## src/rtl/ag_ps2_pkg.sv

```systemverilog
// Purpose : shared types and constants for the PS/2 keyboard receiver.
// Latency : n/a (declarations only).
// Backpressure: n/a.
package ag_ps2_pkg;

    // Receiver frame-walk states: start bit seen -> 8 data -> parity -> stop.
    typedef enum logic [1:0] {
        ST_IDLE   = 2'd0,
        ST_DATA   = 2'd1,
        ST_PARITY = 2'd2,
        ST_STOP   = 2'd3
    } ps2_state_t;

    // Prefix bytes: never queued, they only tag the following scan code.
    localparam logic [7:0] PS2_EXT = 8'hE0;
    localparam logic [7:0] PS2_BRK = 8'hF0;

    // One queued scan code with its prefix tags (10 bits).
    typedef struct packed {
        logic       ext;
        logic       brk;
        logic [7:0] code;
    } ps2_entry_t;

    // PS/2 uses odd parity: data bits plus parity bit hold an odd number of ones.
    function automatic logic odd_parity_ok(input logic [7:0] dat, input logic par);
        return ^{dat, par};
    endfunction

endpackage

```

## src/rtl/ag_ps2_rx_if.sv

```systemverilog
// Purpose : scan-code handoff between the PS/2 receiver and the key register logic.
// Latency : n/a (wires only).
// Backpressure: consumer pops with code_ack while code_valid is high; entries wait otherwise.
//
// Signals: code/code_ext/code_brk/code_valid driven by the receiver (master),
//          code_ack driven by the consumer (slave).
interface ag_ps2_rx_if;
    logic [7:0] code;
    logic       code_ext;
    logic       code_brk;
    logic       code_valid;
    logic       code_ack;

    modport master (
        output code, code_ext, code_brk, code_valid,
        input  code_ack
    );

    modport slave (
        input  code, code_ext, code_brk, code_valid,
        output code_ack
    );
endinterface

```

## src/rtl/ag_ps2_fifo.sv

```systemverilog
// Purpose : small synchronous FIFO holding decoded scan-code entries.
// Latency : a push is visible at the head on the cycle after the push edge.
// Backpressure: push while full is dropped unless a pop happens the same cycle.
//
// Ports: clk, rst_n; push/push_dat in; pop in (ignored when empty);
//        pop_dat = head entry; full/empty status.
module ag_ps2_fifo #(
    parameter int DEPTH = 4,
    parameter int W     = 10
) (
    input  logic         clk,
    input  logic         rst_n,
    input  logic         push,
    input  logic [W-1:0] push_dat,
    input  logic         pop,
    output logic [W-1:0] pop_dat,
    output logic         full,
    output logic         empty
);
    localparam int            AW      = $clog2(DEPTH);
    localparam logic [AW:0]   DEPTH_C = (AW+1)'(DEPTH);

    logic [W-1:0]  mem [DEPTH];
    logic [AW-1:0] wr_ptr;
    logic [AW-1:0] rd_ptr;
    logic [AW:0]   count;
    logic          do_push;
    logic          do_pop;

    assign empty   = (count == '0);
    assign full    = (count == DEPTH_C);
    assign do_pop  = pop & ~empty;
    // A pop in the same cycle frees the slot, so a push at full still lands.
    assign do_push = push & (~full | do_pop);
    assign pop_dat = mem[rd_ptr];

    always_ff @(posedge clk or negedge rst_n) begin
        if (!rst_n) begin
            wr_ptr <= '0;
            rd_ptr <= '0;
            count  <= '0;
        end else begin
            // Pointers wrap naturally: DEPTH is a power of two.
            if (do_push) wr_ptr <= wr_ptr + AW'(1);
            if (do_pop)  rd_ptr <= rd_ptr + AW'(1);
            case ({do_push, do_pop})
                2'b10:   count <= count + (AW+1)'(1);
                2'b01:   count <= count - (AW+1)'(1);
                default: count <= count;
            endcase
        end
    end

    // Storage needs no reset: empty entries are never observed.
    always_ff @(posedge clk) begin
        if (do_push) mem[wr_ptr] <= push_dat;
    end

endmodule

```

## src/rtl/ag_ps2_rx.sv

```systemverilog
// Purpose : PS/2 keyboard receiver: synchronise + deglitch pins, decode frames,
//           queue make/break codes tagged with E0/F0 prefix flags.
// Latency : code_valid rises the cycle after the filtered stop-bit falling edge.
// Backpressure: consumer pops with code_ack; a code arriving while full is dropped (overflow pulse).
//
// Ports: clk, rst_n (async active-low); ps2_clk/ps2_data raw async pins;
//        kbd (master): code, code_ext, code_brk, code_valid out, code_ack in;
//        err_parity/err_frame/overflow one-cycle pulses; busy = frame in progress.
module ag_ps2_rx
    import ag_ps2_pkg::*;
#(
    parameter int FILTER_LEN = 4,
    parameter int TIMEOUT    = 2000,
    parameter int FIFO_DEPTH = 4
) (
    input  logic          clk,
    input  logic          rst_n,
    input  logic          ps2_clk,
    input  logic          ps2_data,
    ag_ps2_rx_if.master   kbd,
    output logic          err_parity,
    output logic          err_frame,
    output logic          overflow,
    output logic          busy
);
    localparam logic [3:0]  FL_LAST = 4'(FILTER_LEN - 1);
    localparam logic [15:0] TO_LAST = 16'(TIMEOUT - 1);

    // ------------------------------------------------------------------
    // Synchroniser + counter filter, bit 0 = ps2_clk, bit 1 = ps2_data.
    // Lines reset to 1, the idle level of an open-collector PS/2 bus.
    // ------------------------------------------------------------------
    logic [1:0] raw_lines;
    logic [1:0] filt_lines;

    assign raw_lines = {ps2_data, ps2_clk};

    for (genvar g = 0; g < 2; g++) begin : g_line
        logic       meta;
        logic       sync;
        logic       filt;
        logic [3:0] cnt;

        always_ff @(posedge clk or negedge rst_n) begin
            if (!rst_n) begin
                meta <= 1'b1;
                sync <= 1'b1;
                filt <= 1'b1;
                cnt  <= '0;
            end else begin
                meta <= raw_lines[g];
                sync <= meta;
                // Any sample agreeing with the filtered value restarts the run.
                if (sync != filt) begin
                    if (cnt == FL_LAST) begin
                        filt <= sync;
                        cnt  <= '0;
                    end else begin
                        cnt <= cnt + 4'd1;
                    end
                end else begin
                    cnt <= '0;
                end
            end
        end

        assign filt_lines[g] = filt;
    end

    logic filt_clk;
    logic filt_dat;
    logic clk_prev;
    logic fall;

    assign filt_clk = filt_lines[0];
    assign filt_dat = filt_lines[1];
    assign fall     = clk_prev & ~filt_clk;

    // ------------------------------------------------------------------
    // Scan-code queue
    // ------------------------------------------------------------------
    ps2_entry_t push_dat;
    ps2_entry_t head;
    logic       push;
    logic       pop;
    logic       fifo_full;
    logic       fifo_empty;

    ps2_state_t state;
    logic [2:0] bit_cnt;
    logic [7:0] shreg;
    logic       par_bit;
    logic [15:0] to_cnt;
    logic       ext_flag;
    logic       brk_flag;

    logic stop_fall;
    logic is_prefix;

    assign stop_fall = fall && (state == ST_STOP);
    assign is_prefix = (shreg == PS2_EXT) || (shreg == PS2_BRK);
    // Push straight from the decode cycle so the entry is at the head one cycle later.
    assign push      = stop_fall && filt_dat && odd_parity_ok(shreg, par_bit) && !is_prefix;
    assign pop       = kbd.code_ack && !fifo_empty;
    assign push_dat  = '{ext: ext_flag, brk: brk_flag, code: shreg};

    ag_ps2_fifo #(
        .DEPTH (FIFO_DEPTH),
        .W     (10)
    ) u_fifo (
        .clk      (clk),
        .rst_n    (rst_n),
        .push     (push),
        .push_dat (push_dat),
        .pop      (pop),
        .pop_dat  (head),
        .full     (fifo_full),
        .empty    (fifo_empty)
    );

    // Head is masked while empty so stale storage never reaches the outputs.
    assign kbd.code       = fifo_empty ? 8'h00 : head.code;
    assign kbd.code_ext   = fifo_empty ? 1'b0  : head.ext;
    assign kbd.code_brk   = fifo_empty ? 1'b0  : head.brk;
    assign kbd.code_valid = ~fifo_empty;

    assign busy = (state != ST_IDLE);

    // ------------------------------------------------------------------
    // Frame FSM
    // to_cnt holds the number of cycles since the last fall, so the abort
    // pulse appears exactly TIMEOUT cycles after that fall.
    // ------------------------------------------------------------------
    always_ff @(posedge clk or negedge rst_n) begin
        if (!rst_n) begin
            clk_prev   <= 1'b1;
            state      <= ST_IDLE;
            bit_cnt    <= '0;
            shreg      <= '0;
            par_bit    <= 1'b0;
            to_cnt     <= '0;
            ext_flag   <= 1'b0;
            brk_flag   <= 1'b0;
            err_parity <= 1'b0;
            err_frame  <= 1'b0;
            overflow   <= 1'b0;
        end else begin
            clk_prev   <= filt_clk;
            err_parity <= 1'b0;
            err_frame  <= 1'b0;
            overflow   <= 1'b0;

            if (state != ST_IDLE && !fall && to_cnt == TO_LAST) begin
                // Stalled frame: drop whatever was shifted in.
                err_frame <= 1'b1;
                ext_flag  <= 1'b0;
                brk_flag  <= 1'b0;
                state     <= ST_IDLE;
            end else begin
                if (fall)
                    to_cnt <= 16'd1;
                else if (state != ST_IDLE)
                    to_cnt <= to_cnt + 16'd1;

                case (state)
                    ST_IDLE: begin
                        if (fall) begin
                            if (!filt_dat) begin
                                state   <= ST_DATA;
                                bit_cnt <= '0;
                            end else begin
                                err_frame <= 1'b1;
                            end
                        end
                    end
                    ST_DATA: begin
                        if (fall) begin
                            // LSB first: each new bit enters at the top.
                            shreg <= {filt_dat, shreg[7:1]};
                            if (bit_cnt == 3'd7)
                                state <= ST_PARITY;
                            else
                                bit_cnt <= bit_cnt + 3'd1;
                        end
                    end
                    ST_PARITY: begin
                        if (fall) begin
                            par_bit <= filt_dat;
                            state   <= ST_STOP;
                        end
                    end
                    ST_STOP: begin
                        if (fall) begin
                            state <= ST_IDLE;
                            if (!filt_dat) begin
                                err_frame <= 1'b1;
                                ext_flag  <= 1'b0;
                                brk_flag  <= 1'b0;
                            end else if (!odd_parity_ok(shreg, par_bit)) begin
                                err_parity <= 1'b1;
                                ext_flag   <= 1'b0;
                                brk_flag   <= 1'b0;
                            end else if (shreg == PS2_EXT) begin
                                ext_flag <= 1'b1;
                            end else if (shreg == PS2_BRK) begin
                                brk_flag <= 1'b1;
                            end else begin
                                ext_flag <= 1'b0;
                                brk_flag <= 1'b0;
                                if (fifo_full && !pop) overflow <= 1'b1;
                            end
                        end
                    end
                    default: state <= ST_IDLE;
                endcase
            end
        end
    end

endmodule

```

## src/flat_wrapper.sv

```systemverilog
// flat-port wrapper written by rule: the top's interface ports become plain ports
module ag_ps2_rx_flat import ag_ps2_pkg::*;
#(
    parameter int FILTER_LEN = 4,
    parameter int TIMEOUT    = 2000,
    parameter int FIFO_DEPTH = 4
)
  (clk, rst_n, ps2_clk, ps2_data, err_parity, err_frame, overflow, busy, kbd_code, kbd_code_ext, kbd_code_brk, kbd_code_valid, kbd_code_ack);
  ag_ps2_rx_if kbd_i ();
  input  logic clk;
  input  logic rst_n;
  input  logic ps2_clk;
  input  logic ps2_data;
  output logic err_parity;
  output logic err_frame;
  output logic overflow;
  output logic busy;
  output wire logic [$bits(kbd_i.code)-1:0] kbd_code;
  output wire logic [$bits(kbd_i.code_ext)-1:0] kbd_code_ext;
  output wire logic [$bits(kbd_i.code_brk)-1:0] kbd_code_brk;
  output wire logic [$bits(kbd_i.code_valid)-1:0] kbd_code_valid;
  input wire logic [$bits(kbd_i.code_ack)-1:0] kbd_code_ack;
  assign kbd_code = kbd_i.code;
  assign kbd_code_ext = kbd_i.code_ext;
  assign kbd_code_brk = kbd_i.code_brk;
  assign kbd_code_valid = kbd_i.code_valid;
  assign kbd_i.code_ack = kbd_code_ack;
  ag_ps2_rx #(.FILTER_LEN(FILTER_LEN), .TIMEOUT(TIMEOUT), .FIFO_DEPTH(FIFO_DEPTH)) u_core (.clk(clk), .rst_n(rst_n), .ps2_clk(ps2_clk), .ps2_data(ps2_data), .kbd(kbd_i), .err_parity(err_parity), .err_frame(err_frame), .overflow(overflow), .busy(busy));
endmodule
```

## config.mk

```make
export PLATFORM = ihp-sg13g2
export DESIGN_NAME = ag_ps2_rx_flat
export DESIGN_NICKNAME = d
export VERILOG_FILES = /design/src/rtl/ag_ps2_pkg.sv /design/src/rtl/ag_ps2_rx_if.sv /design/src/rtl/ag_ps2_fifo.sv /design/src/rtl/ag_ps2_rx.sv /design/src/flat_wrapper.sv
export SDC_FILE = /design/constraint.sdc
export NUM_CORES = 1
export LEC_CHECK = 0
export BUFFER_PORTS_ARGS = -buffer_cell sg13g2_buf_4
export CAP_MARGIN = 40
export CORE_ASPECT_RATIO = 0.9
export CORE_MARGIN = 20
export CORE_UTILIZATION = 25
export DETAILED_ROUTE_END_ITERATION = 10
export GPL_TIMING_DRIVEN = 0
export PLACE_DENSITY_LB_ADDON = 0.25
export SKIP_CTS_REPAIR_TIMING = 1
export SYNTH_ARGS = -nofsm -noshare
export SYNTH_HDL_FRONTEND = slang
export SYNTH_HIERARCHICAL = 1
export SYNTH_SLANG_ARGS = --single-unit
```

## constraint.sdc

```tcl
create_clock -name clk -period 2.11 [get_ports clk]
set_input_delay 0.422 -clock clk [delete_from_list [all_inputs] [get_ports clk]]
set_output_delay 0.422 -clock clk [all_outputs]
set_load 0.01 [all_outputs]
```

==> metrics.yaml, run 1 <==
placed_design:
  place_ws_ps: -77.9
  gp_congestion: 0.494
  dp.final_hpwl_um: 9800
  port_buffers: 19
clock_tree:
  cts_sinks: 97
  root_buffer: "buf_8"
  clockBufferDepth: 2
  cts_tree: "built"
  clock_latency_ps: 300
  htree_levels: 4
  cts-buffers-inserted: 17
  clkTransAtPathRegs_ps: 30
outcome:
  run_status: "finished, violations left"
  violations: "max-fanout violations"
timing:
  relSlewSlack_pct: 81.2
  clock.fmax_ghz: 0.512
  fin_crit_sh_pct: 92.6
  fin_crit_ps: 1950
  setup_viol: 0
  fin_tns_setup_ps: 0
  worst_pin_slew_ps: 473
  rsz0062_at_grt: "false"
  postLayoutSetupSlackWorst_ps: 157
  drv_slew: 0
  drv_fanout: 1
  hold_violations: 0
  worst_clock_skew_ps: 7.20
setup_path:
  critPathRequiredTime_ps: 2290
  rrSetupSlack_ps: 160
  reg2reg_depth: 11
  regToRegEndpoint: "u_core/u_fifo/mem[0][9]"
  end_kind: "flop"
  critPathCapture: "u_core/u_fifo/mem[0][9]"
  worstSetupPathType: "flop to flop"
  cp.arrival_ps: 2130
  startpoint_type: "flop"
  startpoint: "u_core/shreg[7]"
  path_max_fanout: 8
  reg2reg_from: "u_core/shreg[7]"
detailed_routing:
  post_drt_wl_per_cell_um: 27.0
  drt_first_pass_iters: 4
  drc_errors: 0
  metal2_length_um: 7310
  drtIter0Drc: 145
  ant_nets: 0
  routed_wirelength_um: 13400
  post_drt_via_cell_ratio: 6.02
  metal3_length_um: 5970
  wl_metal4_um: 107
  vias: 2982
global_routing:
  grt_max_degree: 17
  gr-total-overflow: 0
  grtUsageTotal_pct: 3.82
  antenna_found_initial: 0
  grt_pass1_wl_um: 21400
  grt_pass1_vias: 3233
pwr:
  p_leak_nw: 1420
  p_total_w: 0.00561
  max-vdd-ir-drop_uv: 7450
  power_per_cell_area_mw_per_mm2: 571
floorplan:
  top_level_ports: 20
  core-area_mm2: 0.0318
  fp.dieW_um: 231
  start_util_pct: 25.9
  num_rows: 44
  dieHeight_um: 212
  die_area_mm2: 0.0491
  nWellTaps: 0
synth:
  yosysSeqAreaShare_pct: 57.7
  postSynthAreaPerCell_um2: 21.7
  synthMuxAreaShare_pct: 15.6
  synth_xor_area_share_pct: 5.47
  synth-compound-area-share_pct: 4.36
  synth_comb_area_leader: "multiplexers"
  ys_warn_count: 5
  synthCells: 380
  yosys.area_share.simple_pct: 13.8
  synth_area_mm2: 0.00823
  synth_seq_cells: 97
  ys_types: 36
min_path:
  hold_path.class: "flop to flop"
layout:
  area_delta_synth_final_pct: 19.3
  utilization_pct: 30.9
  diodes: 0
  mostFrequentLayoutCell: "dfrbpq_1"
  drive_above_1_share_pct: 11.5
  nets: 487
  final_cell_mix: "dfrbpq_1, mux2_1, tiehi"
run:
  max_cap_viol_count: 0
## through the flow
step	hold WS [ps]	area (µm²)	std cells
after floorplan	184	8520	419
after global placement	186	8790	438
after detailed placement	186	8960	461
after CTS	195	9790	493
after global routing	198	9820	495
final	194	9820	495
## worst max-delay path, cell delays in order (launching register included)
cell and delay (ps):
dfrbpq_1 260, xnor2_1 140, xnor2_1 140, xnor2_1 120, xnor2_1 170, nor3_2 170, buf_2 120, buf_1 160
nand3_1 110, buf_4 110, buf_2 160, mux2_1 160
## sequential cells by signal, summed over array words and instances (netlist names), 2 cells and up
signal                flops
u_core/g_line.sync        2
u_core/shreg              8
u_core/bit_cnt            3
u_core/g_line.meta        2
u_core/u_fifo/count       3
u_core/u_fifo/rd_ptr      2
u_core/to_cnt            16
u_core/state              2
u_core/g_line.cnt         8
u_core/u_fifo/mem        40
u_core/u_fifo/wr_ptr      2
## final cells by class
| class | instances | area (µm²) |
|---|---|---|
| Inverter | 15 | 81.6 |
| Tie cell | 40 | 290 |
| Multi-Input combinational cell | 254 | 3240 |
| Sequential cell | 97 | 4760 |
| Buffer | 13 | 161 |
| Clock inverter | 15 | 81.6 |
| Fill cell | 2070 | 22000 |
| Timing Repair Buffer | 44 | 464 |
| Clock buffer | 17 | 749 |
## power breakdown
group	switching, W	internal (W)	total, W
clock network	0.000586	0.00116	0.00174
registers	0.000147	0.00277	0.00291
logic	0.000445	0.000505	0.000950
## synthesized netlist by cell type, drive strengths merged
| cell | count | area, µm² |
|---|---|---|
| buf | 13 | 161 |
| inv | 15 | 81.6 |
| xor2 | 16 | 232 |
| and2 | 5 | 45.4 |
| nor3 | 14 | 134 |
| nand3b | 2 | 25.4 |
| a22oi | 3 | 32.5 |
| mux2 | 50 | 907 |
| nor2 | 34 | 254 |
| or2 | 1 | 9.07 |
| nand3 | 9 | 81.6 |
| a21o | 3 | 38.1 |
| nor4 | 3 | 32.7 |
| nor2b | 17 | 161 |
| o21ai | 15 | 136 |
| nand4 | 5 | 54.4 |
| a221oi | 2 | 29.0 |
| mux4 | 10 | 381 |
| and4 | 2 | 29.0 |
| tiehi | 1 | 7.26 |
| a21oi | 13 | 123 |
| and3 | 4 | 50.8 |
| xnor2 | 15 | 218 |
| or3 | 2 | 25.4 |
| dfrbpq | 97 | 4750 |
| or4 | 1 | 14.5 |
| nand2 | 23 | 171 |
| nand2b | 5 | 45.4 |
## per-layer routing
| metal | vias to the layer above | share of wire [%] | GRT usage (%) |
|---|---|---|---|
| Metal1 | 1589 | - | - |
| Metal2 | 1366 | 55 | 9.48 |
| Metal3 | 27 | 45 | 6.18 |
| Metal5 | - | 0 | 0 |
| Metal4 | 0 | 0.80 | 0 |
## worst min-delay path by stage
stage | startpoint | endpoint | cells after the start
finish | u_core/g_line[0].meta | u_core/g_line[0].sync | 0
floorplan | u_core/g_line[0].meta | u_core/g_line[0].sync | 0
CTS | u_core/g_line[1].meta | u_core/g_line[1].sync | 0
global route | u_core/g_line[0].meta | u_core/g_line[0].sync | 0
global placement | u_core/g_line[0].meta | u_core/g_line[0].sync | 0
detailed placement | u_core/g_line[1].meta | u_core/g_line[1].sync | 0
## cells by family after synthesis
family | after synthesis
flip-flops | 97
AND/OR/NAND/NOR | 127
AO/OA/AOI/OAI | 36
XOR/XNOR | 31
other | 1
multiplexers | 60
buffers and inverters | 28
No activity file was read; power rests on OpenSTA's default activity.
==> inputs of run 2 (changes only) <==
--- a/config.mk
+++ b/config.mk
@@ -8,7 +8,7 @@
 export BUFFER_PORTS_ARGS = -buffer_cell sg13g2_buf_4
 export CAP_MARGIN = 40
 export CORE_ASPECT_RATIO = 0.9
-export CORE_MARGIN = 20
+export CORE_MARGIN = 30
 export CORE_UTILIZATION = 25
 export DETAILED_ROUTE_END_ITERATION = 10
 export GPL_TIMING_DRIVEN = 0
==> run 2 against run 1 <==
  * The run still ends with max-fanout violations unresolved
  * Count of clock-buffer cells in the layout did not move
  * Sequential cell count did not move
  * Clock power is essentially flat
  * Largest power group unchanged
  * Highest routed layer unchanged
==> metrics.yaml, run 2 (synthesis gave the netlist of run 1 again) <==
outcome:
  run_status: "finished, violations left"
  violations: "max-fanout violations"
timing:
  fin_crit_sh_pct: 95.3
  clock.fmax_ghz: 0.497
  worst_pin_slew_ps: 483
  rsz0062_at_grt: "false"
  drv_slew: 0
  hold_violations: 0
  relSlewSlack_pct: 80.7
  setup_viol: 0
  fin_crit_ps: 2010
  worst_clock_skew_ps: 5.98
  drv_fanout: 1
floorplan:
  nWellTaps: 0
  top_level_ports: 20
  fp.dieW_um: 251
  die_area_mm2: 0.0583
  dieHeight_um: 232
  core-area_mm2: 0.0325
  start_util_pct: 25.3
  num_rows: 45
clock_tree:
  cts_tree: "built"
  root_buffer: "buf_8"
  cts-buffers-inserted: 17
  cts_sinks: 97
  clockBufferDepth: 2
  clkTransAtPathRegs_ps: 30
  htree_levels: 4
  clock_latency_ps: 300
global_routing:
  antenna_found_initial: 0
  grt_max_degree: 17
  grt_pass1_vias: 3125
  grt_pass1_wl_um: 20700
  grtUsageTotal_pct: 3.10
  gr-total-overflow: 0
setup_path:
  end_kind: "output pin"
  startpoint_type: "flop"
  cpMostUsedCell: "buf_4"
  crit_chain: "buf_2, buf_4, buf_1, mux4_1, nor2b_1, buf_4"
  critPathRequiredTime_ps: 1690
  cp_slowest_cell: "buf_1"
  cpPeakStageDelay_ps: 380
  worstSetupPathType: "flop to output pin"
  path_max_fanout: 8
  cp.arrival_ps: 1590
layout:
  nets: 488
  diodes: 0
  stdcell_area_mm2: 0.00982
  multi_input_area_mm2: 0.00324
  seq_area_mm2: 0.00475
  area_delta_synth_final_pct: 19.3
  fillCellCount: 2114
  final_cell_mix: "dfrbpq_1, mux2_1, tiehi"
  max_flop_register: "u_core/u_fifo/mem"
  mostFrequentLayoutCell: "dfrbpq_1"
  largest_reg_flops: 40
  drive_above_1_share_pct: 10.9
  reg_top3: "u_core/u_fifo/mem (40), u_core/to_cnt (16)"
detailed_routing:
  routed_wirelength_um: 13200
  vias: 2879
  drtIter0Drc: 76
  ant_nets: 0
  post_drt_wl_per_cell_um: 26.7
  post_drt_via_cell_ratio: 5.80
  drc_errors: 0
  drt_first_pass_iters: 4
pwr:
  p_total_w: 0.00562
  power_per_cell_area_mw_per_mm2: 572
  p_leak_nw: 1470
  max-vdd-ir-drop_uv: 4550
placed_design:
  dp.final_hpwl_um: 9860
  gp_congestion: 0.481
  post_dp_cell_area_mm2: 0.00896
  port_buffers: 19
min_path:
  hold_path.class: "flop to flop"
run:
  max_cap_viol_count: 0
[run 2: power breakdown]
part | total [W] | internal [W] | switching, W
Combinational | 0.000975 | 0.000521 | 0.000454
Clock | 0.00173 | 0.00116 | 0.000569
Sequential | 0.00292 | 0.00277 | 0.000149
Total | 0.00562 | 0.00444 | 0.00117
[run 2: path summary, 6_finish.rpt]
path                                    startpoint                       to  slack, ps  depth (start not counted)
max                        u_core/u_fifo/rd_ptr[0]              kbd_code[2]        100                          6
min                          u_core/g_line[0].meta    u_core/g_line[0].sync        190                          0
max reg2reg                        u_core/shreg[2]  u_core/u_fifo/mem[0][3]        180                         11
min reg2reg                  u_core/g_line[0].meta    u_core/g_line[0].sync        190                          0
max in group asynchronous                    rst_n         u_core/to_cnt[6]       1050                          4
min in group asynchronous                    rst_n  u_core/g_line[1].cnt[3]        510                          2
[run 2: metrics by stage]
stage | instances | hold slack [ps] | setup TNS [ps] | util [%] | setup slack [ps]
finish | 496 | 192 | 0 | 30.2 | 99.8
global route | 496 | 195 | 0 | 30.2 | 4.36
CTS | 493 | 193 | -176 | 30.1 | -30.2
detailed placement | 461 | 184 | -31.5 | 27.6 | -8.75
global placement | 438 | 185 | 0 | 27.1 | 334
floorplan | 419 | 184 | 0 | - | 579
[run 2: metal layers]
metal / wire (µm) / GRT usage, %
Metal2: 7050 / 7.08
Metal3: 6170 / 5.44
Metal4: 11 / 0
Metal5: 0 / 0
[run 2: cell type report]
| class | instances | share of cell area, % |
|---|---|---|
| buffer | 13 | 1.64 |
| clock buffer | 17 | 7.63 |
| clock inverter | 15 | 0.831 |
| inverter | 15 | 0.831 |
| multi-input combinational | 254 | 33.0 |
| sequential | 97 | 48.4 |
| tie | 40 | 2.95 |
| timing repair buffer | 45 | 4.78 |
[run 2: critical path, delay by kind of cell (launching register included)]
kind                   cells  cell delay (ps)
DFF                        1              170
and+or+nand+nor            1               90
muxes                      1              350
buffers and inverters      4              680
